==> src/rtl/arm_sequencer_if.sv <==
// Bus between the sequencer and its surroundings (instruction memory, datapath flags, ALU).
//   imem_data/imem_valid : fetched instruction word and its valid strobe
//   zero_flag            : datapath Rd==0 flag, meaningful in EXEC1 of a branch
//   resume               : request to leave HALT
//   imem_addr            : instruction address (the PC)
//   inst                 : instruction register, decoded by the ALU
//   state                : one-hot FETCH/EXEC1/EXEC2, all-zero for HALT
//   halted               : high while in HALT
//   retired              : completed-instruction count
// modport slave is the sequencer side, modport master is the environment side.
interface arm_sequencer_if #(
  parameter int unsigned PC_W = 8
);
  logic [15:0]     imem_data;
  logic            imem_valid;
  logic            zero_flag;
  logic            resume;
  logic [PC_W-1:0] imem_addr;
  logic [15:0]     inst;
  logic [2:0]      state;
  logic            halted;
  logic [15:0]     retired;

  modport slave (
    input  imem_data,
    input  imem_valid,
    input  zero_flag,
    input  resume,
    output imem_addr,
    output inst,
    output state,
    output halted,
    output retired
  );

  modport master (
    output imem_data,
    output imem_valid,
    output zero_flag,
    output resume,
    input  imem_addr,
    input  inst,
    input  state,
    input  halted,
    input  retired
  );
endinterface

==> src/rtl/arm_sequencer.sv <==
// Control sequencer for the non-pipelined Harvard CPU. Fetches an instruction into the IR,
// steps the one-hot FETCH/EXEC1/EXEC2 state for the ALU, and owns the PC (increment, jump,
// zero-conditional relative branch), HALT/resume and the retired-instruction counter.
// Ports:
//   clk : clock, all state updates on the rising edge
//   rst : synchronous active-high reset
//   bus : arm_sequencer_if.slave (imem_data/imem_valid/zero_flag/resume in;
//         imem_addr/inst/state/halted/retired out)
// PC_W must be between 1 and 16.
module arm_sequencer #(
  parameter int unsigned     PC_W     = 8,
  parameter logic [PC_W-1:0] RESET_PC = '0
) (
  input logic          clk,
  input logic          rst,
  arm_sequencer_if.slave bus
);

  typedef enum logic [2:0] {
    StHalt  = 3'b000,
    StFetch = 3'b001,
    StExec1 = 3'b010,
    StExec2 = 3'b100
  } state_e;

  localparam logic [3:0] OpJump   = 4'b0001;
  localparam logic [3:0] OpBranch = 4'b0100;
  localparam logic [3:0] OpHalt   = 4'b0101;
  localparam logic [3:0] OpLdr    = 4'b1110;

  state_e          state_q;
  logic [PC_W-1:0] pc_q;
  logic [15:0]     inst_q;
  logic [15:0]     retired_q;

  logic [3:0]      opcode;
  logic [PC_W-1:0] branch_off;
  logic [PC_W-1:0] branch_target;
  logic [PC_W-1:0] jump_target;

  always_comb begin
    opcode        = inst_q[15:12];
    // Sign-extend the 8-bit offset, then truncate to PC width so arithmetic wraps mod 2^PC_W.
    branch_off    = PC_W'({{8{inst_q[7]}}, inst_q[7:0]});
    branch_target = pc_q + branch_off;
    jump_target   = inst_q[PC_W-1:0];
  end

  always_ff @(posedge clk) begin
    if (rst) begin
      state_q   <= StFetch;
      pc_q      <= RESET_PC;
      inst_q    <= '0;
      retired_q <= '0;
    end else begin
      case (state_q)
        StFetch: begin
          if (bus.imem_valid) begin
            inst_q  <= bus.imem_data;
            pc_q    <= pc_q + PC_W'(1);
            state_q <= StExec1;
          end
        end
        StExec1: begin
          if (opcode == OpLdr) begin
            state_q <= StExec2;
          end else begin
            // Every non-ldr instruction, halt included, completes here.
            retired_q <= retired_q + 16'd1;
            state_q   <= (opcode == OpHalt) ? StHalt : StFetch;
            if (opcode == OpJump) begin
              pc_q <= jump_target;
            end else if ((opcode == OpBranch) && bus.zero_flag) begin
              pc_q <= branch_target;
            end
          end
        end
        StExec2: begin
          retired_q <= retired_q + 16'd1;
          state_q   <= StFetch;
        end
        StHalt: begin
          if (bus.resume) begin
            state_q <= StFetch;
          end
        end
        // Any non-one-hot encoding recovers to FETCH.
        default: state_q <= StFetch;
      endcase
    end
  end

  assign bus.imem_addr = pc_q;
  assign bus.inst      = inst_q;
  assign bus.state     = state_q;
  assign bus.halted    = (state_q == StHalt);
  assign bus.retired   = retired_q;

endmodule

==> src/flat_wrapper.sv <==
// flat-port wrapper written by rule: the top's interface ports become plain ports
module arm_sequencer_flat 
#(
  parameter int unsigned     PC_W     = 8,
  parameter logic [PC_W-1:0] RESET_PC = '0
)
  (clk, rst, bus_imem_data, bus_imem_valid, bus_zero_flag, bus_resume, bus_imem_addr, bus_inst, bus_state, bus_halted, bus_retired);
  arm_sequencer_if #(.PC_W(PC_W)) bus_i ();
  input logic clk;
  input logic rst;
  input wire logic [$bits(bus_i.imem_data)-1:0] bus_imem_data;
  input wire logic [$bits(bus_i.imem_valid)-1:0] bus_imem_valid;
  input wire logic [$bits(bus_i.zero_flag)-1:0] bus_zero_flag;
  input wire logic [$bits(bus_i.resume)-1:0] bus_resume;
  output wire logic [$bits(bus_i.imem_addr)-1:0] bus_imem_addr;
  output wire logic [$bits(bus_i.inst)-1:0] bus_inst;
  output wire logic [$bits(bus_i.state)-1:0] bus_state;
  output wire logic [$bits(bus_i.halted)-1:0] bus_halted;
  output wire logic [$bits(bus_i.retired)-1:0] bus_retired;
  assign bus_i.imem_data = bus_imem_data;
  assign bus_i.imem_valid = bus_imem_valid;
  assign bus_i.zero_flag = bus_zero_flag;
  assign bus_i.resume = bus_resume;
  assign bus_imem_addr = bus_i.imem_addr;
  assign bus_inst = bus_i.inst;
  assign bus_state = bus_i.state;
  assign bus_halted = bus_i.halted;
  assign bus_retired = bus_i.retired;
  arm_sequencer #(.PC_W(PC_W), .RESET_PC(RESET_PC)) u_core (.clk(clk), .rst(rst), .bus(bus_i));
endmodule
==> config.mk <==
export PLATFORM = ihp-sg13g2
export DESIGN_NAME = arm_sequencer_flat
export DESIGN_NICKNAME = d
export VERILOG_FILES = /design/src/rtl/arm_sequencer_if.sv /design/src/rtl/arm_sequencer.sv /design/src/flat_wrapper.sv
export SDC_FILE = /design/constraint.sdc
export NUM_CORES = 1
export LEC_CHECK = 0
export BUFFER_PORTS_ARGS = -buffer_cell sg13g2_buf_2
export CAP_MARGIN = 20
export CORE_ASPECT_RATIO = 0.9
export CORE_MARGIN = 25
export CORE_UTILIZATION = 45
export DETAILED_ROUTE_END_ITERATION = 10
export PLACE_DENSITY = 0.76
export SETUP_SLACK_MARGIN = 0.05
export SLEW_MARGIN = 0
export SYNTH_ARGS = -nofsm -noshare
export SYNTH_HDL_FRONTEND = slang
export SYNTH_SLANG_ARGS = --single-unit
==> constraint.sdc <==
create_clock -name clk -period 1.61 [get_ports clk]
set_clock_uncertainty 0.2 [all_clocks]
set_input_delay 0 -clock clk [delete_from_list [all_inputs] [get_ports clk]]
set_output_delay 0 -clock clk [all_outputs]
set_load 0.05 [all_outputs]
After elaboration in Yosys (flattened, before gate mapping)
Index checks and enable logic that the tools add are counted.
{ "op_classes": {"add_sub_neg": 3, "eq_ne": 11, "muxes": 12, "reduce_logical": 8} }
{ "op_table": {"columns": ["cell", "n"], "rows": [
  ["8-bit two-way mux", 4],
  ["16-bit case mux with 2 select lines", 1],
  ["16-bit by 1-bit adder with 16-bit output (second input constant)", 1],
  ["16-bit two-way mux", 1],
  ["8-bit case mux with 2 select lines", 1],
  ["3-bit two-way mux", 3],
  ["3-bit case mux with 3 select lines", 1],
  ["8-bit by 1-bit adder with 8-bit output (second input constant)", 1],
  ["8-bit adder", 1],
  ["4-bit by 3-bit == test with 1-bit output (second input constant)", 2],
  ["2-bit inequality test (second input constant)", 3],
  ["2-bit AND reduction", 3],
  ["4-bit by 1-bit == test with 1-bit output (second input constant)", 1],
  ["4-bit == test (second input constant)", 1],
  ["4-bit AND reduction", 1],
  ["2-bit nonzero test", 2],
  ["3-bit by 1-bit == test with 1-bit output (second input constant)", 1],
  ["3-bit by 2-bit == test with 1-bit output (second input constant)", 1],
  ["3-bit == test (second input constant)", 1],
  ["3-bit zero test", 1],
  ["3-bit by 1-bit inequality test with 1-bit output (second input constant)", 1],
  ["1-bit logical AND", 1],
  ["1-bit two-way mux", 1]
]} }
{ "totals": {"reg_bits": 43, "input_bits": 21, "out_inout_bits": 44} }

Depth between registers and ports, before layout
Gate-level depths: netlist of run 1.
{ "logic_depth": {"word_depth": 6, "ltp_mapped": 9} }

Worst setup path after synthesis of run 1
Ideal clock, no wire load.
{ "synth_timing": {"kind": "register -> register", "startpoint": "register u_core.state_q[0] (netlist: u_core.bus.state[0])", "endpoint": "register u_core.retired_q[11] (netlist: u_core.bus.retired[11])", "arrival_time_ns": 1.452, "setup_slack_ns": -0.160, "stages_incl_launch_ff": 9, "n_path_buf": 1, "period_less_slack_ns": 1.770, "path_cell_list": "dfrbpq_1 nor2_2 and2_2 buf_8 a21o_1 nand4_1 nor4_2 nand3_1 mux2_1"} }
{ "synth_via": {"elab_chain_cells": 3, "word_cells_on_any_way": 6} }
{ "synth_lines": {"columns": ["element", "line_no", "rtl"], "rows": [
  ["start, declared", "arm_sequencer.sv:31", "state_e state_q;"],
  ["start signal, assigned", "arm_sequencer.sv:51", "state_q <= StFetch;"],
  ["start signal, assigned", "arm_sequencer.sv:61", "state_q <= StExec1;"],
  ["start signal, assigned", "arm_sequencer.sv:66", "state_q <= StExec2;"],
  ["3-bit by 2-bit == test with 1-bit output / 3-bit == test (equally long branches)", "arm_sequencer.sv:56", "case (state_q)"],
  ["2-bit inequality test (no line) / 2-bit nonzero test (equally long branches)", null, null],
  ["2-bit AND reduction (no line)", null, null],
  ["end signal, assigned", "arm_sequencer.sv:69", "retired_q <= retired_q + 16'd1;"],
  ["end signal, assigned", "arm_sequencer.sv:79", "retired_q <= retired_q + 16'd1;"],
  ["end, declared", "arm_sequencer.sv:34", "logic [15:0] retired_q;"]
]} }
Several ways; a longest one is shown, not always the timed one.
A chain may end at the register's enable or synchronous reset.

Worst setup path after layout of run 1
{ "layout_timing": {"startpoint": "register u_core.inst_q[0] (netlist: u_core.bus.inst[0])", "endpoint": "register u_core.pc_q[5] (netlist: u_core.bus.imem_addr[5])"} }
{ "layout_via": {"elab_chain_cells": 5} }
{ "layout_lines": {"columns": ["element", "line_no", "rtl"], "rows": [
  ["start, declared", "arm_sequencer.sv:33", "logic [15:0] inst_q;"],
  ["start signal, assigned", "arm_sequencer.sv:59", "inst_q <= bus.imem_data;"],
  ["8-bit adder", "arm_sequencer.sv:45", "branch_target = pc_q + branch_off;"],
  ["8-bit two-way mux", "arm_sequencer.sv:73", "end else if ((opcode == OpBranch) && bus.zero_flag) begin"],
  ["8-bit two-way mux", "arm_sequencer.sv:71", "if (opcode == OpJump) begin"],
  ["8-bit two-way mux", "arm_sequencer.sv:65", "if (opcode == OpLdr) begin"],
  ["8-bit case mux with 2 select lines", "arm_sequencer.sv:56", null],
  ["end signal, assigned", "arm_sequencer.sv:60", "pc_q <= pc_q + PC_W'(1);"],
  ["end signal, assigned", "arm_sequencer.sv:72", "pc_q <= jump_target;"],
  ["end signal, assigned", "arm_sequencer.sv:74", "pc_q <= branch_target;"],
  ["end, declared", "arm_sequencer.sv:32", "logic [PC_W-1:0] pc_q;"]
]} }
No other way between the ends. The select of a mux whose other input is x is not followed.

==> key figures, run 1 <==
Worst setup path
  – CP required: 1.53 ns
  – CP endpoint kind: register
  – Critical path peak fanout: 3
  – Data arrival, critical path: 1.43 ns
  – Cell chain of the critical path: a22oi_1 > o21ai_1 > a21o_1 > nand2_1 > a221oi_1 > or3_1 > and4_1
  – Critical path's largest stage delay: 0.20 ns
  – Bufs and invs on worst path: 0
  – Crit path max-delay cell type: dfrbpq_2
  – R2r setup slk: 0.09 ns
  – Crit path kind: register to register
  – Setup crit start kind: register
  – Largest delay contributor family on the critical path: compound AO/OA/AOI/OAI gates

Layout
  – # fillers: 561
  – Util after Layout: 63.9%
  – Fin nets: 522
  – Antenna Cells: 0
  – Area grow syn2layout: 36.9%
  – Share of cells above drive strength 1: 20.4%

Clock tree
  – Clock Sinks: 43
  – CTS Root Cell: buf_4
  – Clk buf depth: 2
  – CTS H-Tree Depth: 3
  – CTS tree: built
  – Clock latency on the worst-skew pair: 0.23 ns
  – CTS buffer count: 9
  – Clock transition at path regs: 0.05 ns

Placed design
  – DP HPWL: 8840 um
  – Placer congestion estimate: 0.512
  – Port bufs: 64

Floorplanning
  – Die W: 158 um
  – FP Rows: 25
  – # IOs: 65
  – Well Taps: 0
  – CORE AREA: 10200 um^2
  – DIE AREA: 23400 um^2
  – Initial core utilization: 46.7%
  – Die height: 148 um

Route
  – Post-route ant nets: 0
  – Routed WL per cell: 22.4 um
  – Starting DRC count in detailed routing: 238
  – WL final: 11400 um
  – # DRC: 0
  – DR pass1 iterations: 4
  – Via count: 2764
  – Vias per cell: 5.46

Synth
  – Post-synthesis cell count: 326
  – Post-Syn Area per Cell: 14.6 um^2
  – Yosys reg bits: 43
  – Netlist cell types: 31
  – Yosys Warn Count: 1
  – Dominant synthesized flop cell: dfrbpq_1
  – Synth Cell Area: 4760 um^2
  – Register area share after synthesis: 44.2%

Timing
  – Max-fanout violation count: 0
  – Tightest Pin Transition: 0.223 ns
  – Max Fclk: 660 MHz
  – Slew HR: 91.1%
  – Final setup fails: 0
  – Tcrit/Tclk final: 94.1%
  – Final Critical Period: 1.52 ns
  – Pins Over Slew Limit: 0
  – Unrepaired setup endpoints after global routing: true
  – Fin. Hold Viols: 0

Power and ir drop
  – Lkg Pwr: 260 nW
  – Worst VDD drop: 6.52 mV
  – Power density cells: 355 nW/um^2
  – Tot Pwr: 0.00232 W

Global route
  – First-pass GRT wire length: 17700 um
  – Initial antenna violation count: 0
  – Global route overflow: 0
  – Gr usage total: 6.55%
  – Largest net degree at the start of global routing: 9
  – Number of global-route vias before repair: 2719

Run status
  – Status: complete, no violations

Hold path
  – Worst hold-check path type: input port to register

Job
  – MaxCap Viol Count: 0
## repair_timing
action                     4_1_cts  5_1_grt
resized for setup                1       12
pin swaps                        5       16
hold buffers                    19        0
setup endpoints to repair        5       13
hold endpoints to repair        26        0
setup buffers                    4       16
## Yosys cell counts, types with 8 or more instances
master	instances	area (um^2)
nand2_1	54	392
a21o_1	8	102
nand3_1	15	136
o21ai_1	22	200
xnor2_1	9	131
nor2_1	30	218
nor3_1	11	99.8
dfrbpq_1	43	2110
buf_1	11	79.8
a21oi_1	38	345
inv_1	14	76.2
## cell type report
type	count	area (um^2)	area share, %
clock inverter	5	27.2	0.417
clock buffer	11	145	2.23
multi-input combinational	255	2520	38.6
timing repair buffer	135	1320	20.2
sequential	43	2120	32.6
inverter	14	76.2	1.17
tie	43	312	4.79
## kinds of logic after synthesis
logic type      after synthesis  share of synthesized area, %
simple gates                158                          29.1
compound gates               77                          15.9
flops                        43                          44.2
buf+inv                      27                          3.96
xor+xnor                     13                          3.96
mux                           7                          2.67
other cells                   1                         0.152
## metrics by stage
step	std cells	setup TNS [ns]	cell area, um^2	hold slack, ns	setup slack [ns]
4_1_cts	490	0	6320	0.0414	0.0560
3_5_place_dp	451	0	5800	-0.0239	0.0156
5_1_grt	506	-0.0282	6520	0.0703	-0.0282
2_1_floorplan	368	-0.0186	5120	-0.0942	-0.0186
6_report	506	0	6520	0.0595	0.0945
3_3_place_gp	451	0	5800	-0.0304	0.0672
## final timing paths
| check | startpoint | to | cells past startpoint |
|---|---|---|---|
| max | u_core.bus.inst[0]$_SDFFE_PP0P_ | u_core.bus.imem_addr[5]$_SDFFE_PP0P_ | 7 |
| min | bus_imem_valid | u_core.bus.imem_addr[1]$_SDFFE_PP0P_ | 5 |
| max reg2reg | u_core.bus.inst[0]$_SDFFE_PP0P_ | u_core.bus.imem_addr[5]$_SDFFE_PP0P_ | 7 |
| min reg2reg | u_core.bus.inst[8]$_SDFFE_PP0P_ | u_core.bus.inst[8]$_SDFFE_PP0P_ | 2 |
## registers in the layout, indices dropped and copies added, names as in the netlist
name / count
u_core.bus.inst: 16
u_core.bus.state: 3
u_core.bus.retired: 16
u_core.bus.imem_addr: 8
## tightest hold or removal path, delay by kind of cell
kind            cells  cell delay [ns]
simple gates        2             0.23
compound gates      2             0.15
buf+inv             1             0.07
## report_power, final
part / total, W / switching, W / internal (W)
logic: 0.000316 / 0.000195 / 0.000121
clock network: 0.000486 / 0.000256 / 0.000229
registers: 0.00152 / 0.0000282 / 0.00149
## layer usage
layer	vias up	wire length, um	GRT usage (%)
Metal1	1479	-	-
Metal2	1202	5930	17.0
Metal3	83	4900	9.99
Metal4	0	524	0.0972
Metal5	-	0	0
## placed cells by master, fill, tap and decap left out, types with 8 or more instances in the layout
cell type | netlist | final
xnor2_1 | 9 | 9
dlygate4sd3_1 | 0 | 19
dfrbpq_1 | 43 | 33
inv_1 | 14 | 19
a21oi_1 | 38 | 37
buf_1 | 11 | 47
buf_4 | 0 | 10
tiehi | 1 | 43
nand2_1 | 54 | 52
dfrbpq_2 | 0 | 10
a21o_1 | 8 | 8
nand3_1 | 15 | 15
buf_2 | 1 | 68
o21ai_1 | 22 | 22
nor2_1 | 30 | 29
No activity file was read; power rests on OpenSTA's default activity.
==> inputs of run 2 (changes only) <==
--- a/config.mk
+++ b/config.mk
@@ -7,11 +7,13 @@
 export LEC_CHECK = 0
 export BUFFER_PORTS_ARGS = -buffer_cell sg13g2_buf_2
 export CAP_MARGIN = 20
+export CELL_PAD_IN_SITES_DETAIL_PLACEMENT = 0
+export CELL_PAD_IN_SITES_GLOBAL_PLACEMENT = 1
 export CORE_ASPECT_RATIO = 0.9
 export CORE_MARGIN = 25
-export CORE_UTILIZATION = 45
+export CORE_UTILIZATION = 38
 export DETAILED_ROUTE_END_ITERATION = 10
-export PLACE_DENSITY = 0.76
+export PLACE_DENSITY = 0.82
 export SETUP_SLACK_MARGIN = 0.05
 export SLEW_MARGIN = 0
 export SYNTH_ARGS = -nofsm -noshare
==> run 2 against run 1 <==
  * Sequential cell count stayed put
  * Cell count increased by 0.79%
  * Core utilization shrank 8.8 points
  * Sequential power barely moved
  * Worst hold slack got worse by 0.016 ns
  * Count of clock-buffer cells in the layout decreased by 2
  * Critical path depth up 1
  * Die area is 12% higher
  * Clock power decreased by 3%
==> key figures, run 2 (synthesis results as in run 1) <==
Power and ir drop
  – Worst VDD drop: 3.89 mV
  – Tot Pwr: 0.00231 W
  – Flop pwr share: 65.5%
  – NetSw: 0.000482 W
  – Power density cells: 352 nW/um^2
  – Part of the power in the clock network: 20.4%
  – Lkg Pwr: 368 nW
  – Switching Share: 20.8%
  – Combinational power share: 14.1%
  – P_int: 0.00183 W

Route
  – # DRC: 0
  – DR pass1 iterations: 4
  – Via count: 2754
  – WL final: 11800 um
  – Starting DRC count in detailed routing: 150
  – Post-route ant nets: 0
  – Routed WL per cell: 23.1 um
  – Vias per cell: 5.40

Layout
  – Most common cell after layout, fill and taps aside: buf_2
  – # fillers: 693
  – Final non-filler cell total: 510
  – Antenna Cells: 0
  – Fin nets: 528
  – Commonest cells after routing, fill and taps aside: buf_2 (70), nand2_1 (52), buf_1 (43), tiehi (43), a21oi_1 (36)
  – Util after Layout: 55.1%
  – Multi-input gate area: 2510 um^2
  – Area grow syn2layout: 38.2%
  – Seq. cell area: 2130 um^2
  – Share of cells above drive strength 1: 20.2%

Worst setup path
  – CP endpoint kind: register
  – Critical path peak fanout: 6
  – Cell depth of the worst setup path: 8
  – Crit path kind: register to register
  – Largest delay contributor family on the critical path: simple AND/OR/NAND/NOR gates
  – Critical path's largest stage delay: 0.21 ns
  – Crit. Startpoint: u_core.bus.state[0]$_SDFFE_PP1P_
  – Reg2Reg Capture Point: u_core.bus.retired[11]$_SDFFE_PP0P_
  – Data arrival, critical path: 1.45 ns
  – Crit path max-delay cell type: dfrbpq_2
  – R2r setup slk: 0.08 ns
  – Cell chain of the critical path: nor2_2 > and2_2 > a21o_1 > nand4_1 > nor4_2 > buf_2 > nand3_1 > mux2_1
  – Worst R2R Start: u_core.bus.state[0]$_SDFFE_PP1P_
  – Setup crit start kind: register
  – CP required: 1.52 ns
  – Bufs and invs on worst path: 1
  – Reg2Reg Depth: 8

Clock tree
  – Clock latency on the worst-skew pair: 0.24 ns
  – CTS tree: built
  – CTS buffer count: 9
  – Clock transition at path regs: 0.05 ns
  – CTS Root Cell: buf_4
  – Clock Sinks: 43
  – Clk buf depth: 2
  – CTS H-Tree Depth: 3

Placed design
  – DP HPWL: 8980 um
  – Pre-CTS WS: 0.00817 ns
  – Port bufs: 64
  – Placer congestion estimate: 0.511
  – Dpl cells: 449

Timing
  – Pins Over Slew Limit: 0
  – Total Negative Setup Slacks: 0 ns
  – Slew HR: 91.3%
  – Fin. Hold Viols: 0
  – Max Fclk: 652 MHz
  – Max-fanout violation count: 0
  – PnR worst setup slack: 0.0754 ns
  – Unrepaired setup endpoints after global routing: true
  – Tcrit/Tclk final: 95.3%
  – Final setup fails: 0
  – Final Critical Period: 1.53 ns
  – Tightest Pin Transition: 0.217 ns

Hold path
  – WHS Endpoint: u_core.bus.inst[9]$_SDFFE_PP0P_
  – Hold Path Origin: bus_imem_valid
  – Worst hold-check path type: input port to register
  – Hold path cells: 5

Floorplanning
  – Initial core utilization: 39.9%
  – Die W: 168 um
  – Die height: 156 um
  – CORE AREA: 12000 um^2
  – DIE AREA: 26300 um^2
  – # IOs: 65
  – Well Taps: 0
  – FP Rows: 27

Run status
  – Status: complete, no violations

Global route
  – Initial antenna violation count: 0
  – Number of global-route vias before repair: 2748
  – Global route overflow: 0
  – First-pass GRT wire length: 18100 um
  – Gr usage total: 6.05%
  – Largest net degree at the start of global routing: 9

Job
  – MaxCap Viol Count: 0
==> run 2: power by group through the flow <==
stage	sequential [W]	clock (W)	combinational [W]
2_1_floorplan	0.00159	0	0.000124
3_3_place_gp	0.00153	0	0.000266
3_5_place_dp	0.00154	0	0.000269
4_1_cts	0.00152	0.000489	0.000312
5_1_grt	0.00152	0.000533	0.000356
6_report	0.00152	0.000473	0.000326
==> run 2: per-layer routing <==
| metal | global-route usage (%) | vias up | wire, um |
|---|---|---|---|
| Metal1 | - | 1490 | - |
| Metal2 | 15.1 | 1203 | 6180 |
| Metal4 | 0.243 | 3 | 393 |
| Metal3 | 9.53 | 58 | 5180 |
| Metal5 | 0 | - | 24 |
==> run 2: tightest hold or removal path, delay by kind of cell <==
family	cells	cell delay, ns
AOI/OAI and AO/OA	1	0.07
buffers and inverters	2	0.20
and+or+nand+nor	2	0.14
==> run 2: worst max-delay path by stage <==
| stage | slack [ns] | to |
|---|---|---|
| 2_1_floorplan | -0.02 | u_core.bus.retired[11]$_SDFFE_PP0P_ |
| 3_3_place_gp | 0.06 | u_core.bus.retired[10]$_SDFFE_PP0P_ |
| 3_5_place_dp | 0.008 | u_core.bus.retired[15]$_SDFFE_PP0P_ |
| 4_1_cts | 0.02 | u_core.bus.retired[11]$_SDFFE_PP0P_ |
| 5_1_grt | -0.05 | u_core.bus.retired[10]$_SDFFE_PP0P_ |
| 6_report | 0.08 | u_core.bus.retired[11]$_SDFFE_PP0P_ |
==> run 2: through the flow <==
| stage | cell area (um^2) | hold slack (ns) |
|---|---|---|
| detailed placement | 5790 | -0.0274 |
| floorplan | 5120 | -0.0942 |
| global placement | 5790 | -0.0300 |
| CTS | 6420 | 0.0831 |
| global route | 6580 | 0.0732 |
| finish | 6580 | 0.0433 |
==> run 2: layout make-up <==
type                       instances  share of cell area [%]
inverter                          14                    1.16
clock buffer                       9                    1.98
sequential                        43                    32.3
timing repair buffer             141                    21.3
clock inverter                     5                   0.413
tie                               43                    4.74
multi-input combinational        255                    38.1
==> run 2: repair_timing <==
item,4_1_cts,5_1_grt
endpoints found under the hold margin,26,0
setup endpoints to repair,4,20
hold buffers,27,0
pin swaps,4,12
resized for setup,1,15
setup buffers,4,16
==> inputs of run 3 (changes only) <==
--- a/config.mk
+++ b/config.mk
@@ -14,6 +14,7 @@
 export CORE_UTILIZATION = 38
 export DETAILED_ROUTE_END_ITERATION = 10
 export PLACE_DENSITY = 0.82
+export REMOVE_ABC_BUFFERS = 1
 export SETUP_SLACK_MARGIN = 0.05
 export SLEW_MARGIN = 0
 export SYNTH_ARGS = -nofsm -noshare
==> constraint.sdc (replaced) <==
create_clock -name clk -period 1.23 [get_ports clk]
set_clock_uncertainty 0.2 [all_clocks]
set_input_delay 0 -clock clk [delete_from_list [all_inputs] [get_ports clk]]
set_output_delay 0 -clock clk [all_outputs]
set_load 0.05 [all_outputs]
==> run 3 against run 2 <==
  * The flow now finishes with violations (negative setup slack)
  * Register-to-register slack worse by 0.41 ns
  * Sequential share of layout area decreased by 3.9 points
  * Clock power increased by 32%
  * Core utilization rose by 7.4 points
  * Global-route usage up 0.56 points
  * Cell area rose by 13%
  * Worst hold slack worse by 0.022 ns
  * Wire length up 10%
  * Fmax decreased by 1.6%
  * Critical path depth is 1 higher
  * Critical endpoint is now u_core.bus.retired[15]$_SDFFE_PP0P_
==> key figures, run 3 (synthesis results as in run 1) <==
Run status
  – Status: finished, violations left
  – Failing checks: negative setup slack

Worst setup path
  – Setup crit start kind: register
  – Data arrival, critical path: 1.48 ns
  – Crit path kind: register to register
  – CP endpoint kind: register
  – Critical path peak fanout: 3
  – CP required: 1.15 ns

Timing
  – Final Critical Period: 1.56 ns
  – Max-fanout violation count: 0
  – Fin. Hold Viols: 0
  – PnR worst setup slack: -0.330 ns
  – Tightest Pin Transition: 0.193 ns
  – Max Fclk: 641 MHz
  – Slew HR: 92.3%
  – Pins Over Slew Limit: 0
  – Unrepaired setup endpoints after global routing: true
  – Total Negative Setup Slacks: -5.29 ns
  – Final setup fails: 38
  – Tcrit/Tclk final: 127%

Layout
  – Antenna Cells: 0
  – Util after Layout: 62.4%
  – Share of cells above drive strength 1: 28.2%
  – Commonest cells after routing, fill and taps aside: buf_2 (82), buf_1 (82), tiehi (43)
  – Fin nets: 592
  – Area grow syn2layout: 56.7%

Clock tree
  – CTS buffer count: 9
  – Clock Sinks: 43
  – Clock transition at path regs: 0.05 ns
  – Clk buf depth: 2
  – CTS H-Tree Depth: 3
  – Clock latency on the worst-skew pair: 0.23 ns
  – CTS Root Cell: buf_4
  – CTS tree: built

Placed design
  – DP HPWL: 9500 um
  – Port bufs: 64
  – Placer congestion estimate: 0.509

Power and ir drop
  – Worst VDD drop: 7.21 mV
  – Power density cells: 422 nW/um^2
  – Lkg Pwr: 326 nW

Route
  – DR pass1 iterations: 4
  – Routed WL per cell: 22.6 um
  – WL final: 13000 um
  – Post-route ant nets: 0
  – Starting DRC count in detailed routing: 175
  – Via count: 3059
  – Vias per cell: 5.33
  – # DRC: 0

Floorplanning
  – Die W: 168 um
  – Initial core utilization: 39.9%
  – FP Rows: 27
  – Well Taps: 0
  – # IOs: 65
  – CORE AREA: 12000 um^2
  – DIE AREA: 26300 um^2
  – Die height: 156 um

Global route
  – First-pass GRT wire length: 19900 um
  – Number of global-route vias before repair: 3067
  – Gr usage total: 6.61%
  – Largest net degree at the start of global routing: 9
  – Initial antenna violation count: 0
  – Global route overflow: 0

Hold path
  – Worst hold-check path type: input port to register

Job
  – MaxCap Viol Count: 0
run 3: cell count changes in the layout (fill, tap and decap cells not counted), sizes merged:
cell / before / now
buf: 123 / 195
dlygate4sd3: 27 / 19
run 3: final timing paths:
path / startpoint / end / slack, ns / depth (start not counted)
min reg2reg: u_core.bus.inst[11]$_SDFFE_PP0P_ / u_core.bus.inst[11]$_SDFFE_PP0P_ / 0.11 / 2
max: u_core.bus.state[2]$_SDFFE_PP0P_ / u_core.bus.retired[15]$_SDFFE_PP0P_ / -0.33 / 9
max reg2reg: u_core.bus.state[2]$_SDFFE_PP0P_ / u_core.bus.retired[15]$_SDFFE_PP0P_ / -0.33 / 9
min: bus_zero_flag / u_core.bus.imem_addr[6]$_SDFFE_PP0P_ / 0.02 / 7
run 3: final cells by class:
| type | count | area (um^2) |
|---|---|---|
| inverter | 14 | 76.2 |
| clock inverter | 5 | 27.2 |
| tie | 43 | 312 |
| timing repair buffer | 205 | 2140 |
| clock buffer | 9 | 131 |
| fill | 651 | 4490 |
| multi-input combinational | 255 | 2650 |
| sequential | 43 | 2120 |
run 3: what timing repair did:
action | 4_1_cts | 5_1_grt
setup buffers | 18 | 12
endpoints found under the setup margin | 38 | 43
pin swaps | 48 | 33
hold endpoints to repair | 27 | 0
hold buffers | 19 | 0
resized for setup | 66 | 32
run 3: metrics by stage:
step	instances	power, W	worst slack (ns)	hold WS (ns)	cell area [um^2]
final	574	0.00315	-0.330	0.0212	7460
after CTS	566	0.00314	-0.248	0.00590	7220
after floorplan	355	0.00221	-0.521	-0.147	4960
after detailed placement	518	0.00241	-0.318	-0.0250	6320
after global routing	574	0.00328	-0.447	0.0135	7460
after global placement	518	0.00240	-0.282	-0.0281	6320
run 3: metal layers:
layer | GRT usage [%] | up-vias | wire length (um)
Metal1 | - | 1623 | -
Metal2 | 17.4 | 1351 | 7160
Metal3 | 9.99 | 83 | 5390
Metal4 | 0 | 2 | 419
Metal5 | 0 | - | 23
run 3: report_power, final:
group / internal [W] / total, W / switching (W)
Sequential: 0.00194 / 0.00197 / 0.0000263
Combinational: 0.000252 / 0.000554 / 0.000302
Clock: 0.000282 / 0.000624 / 0.000342
run 3: critical path, cell delays in order (launching register included):
cell and delay [ns]:
dfrbpq_2 0.20, nor2_2 0.08, and2_2 0.12, a21o_1 0.11, buf_1 0.07, and4_1 0.18, nand3_1 0.11, buf_2 0.11
nor3_2 0.09, mux2_1 0.18
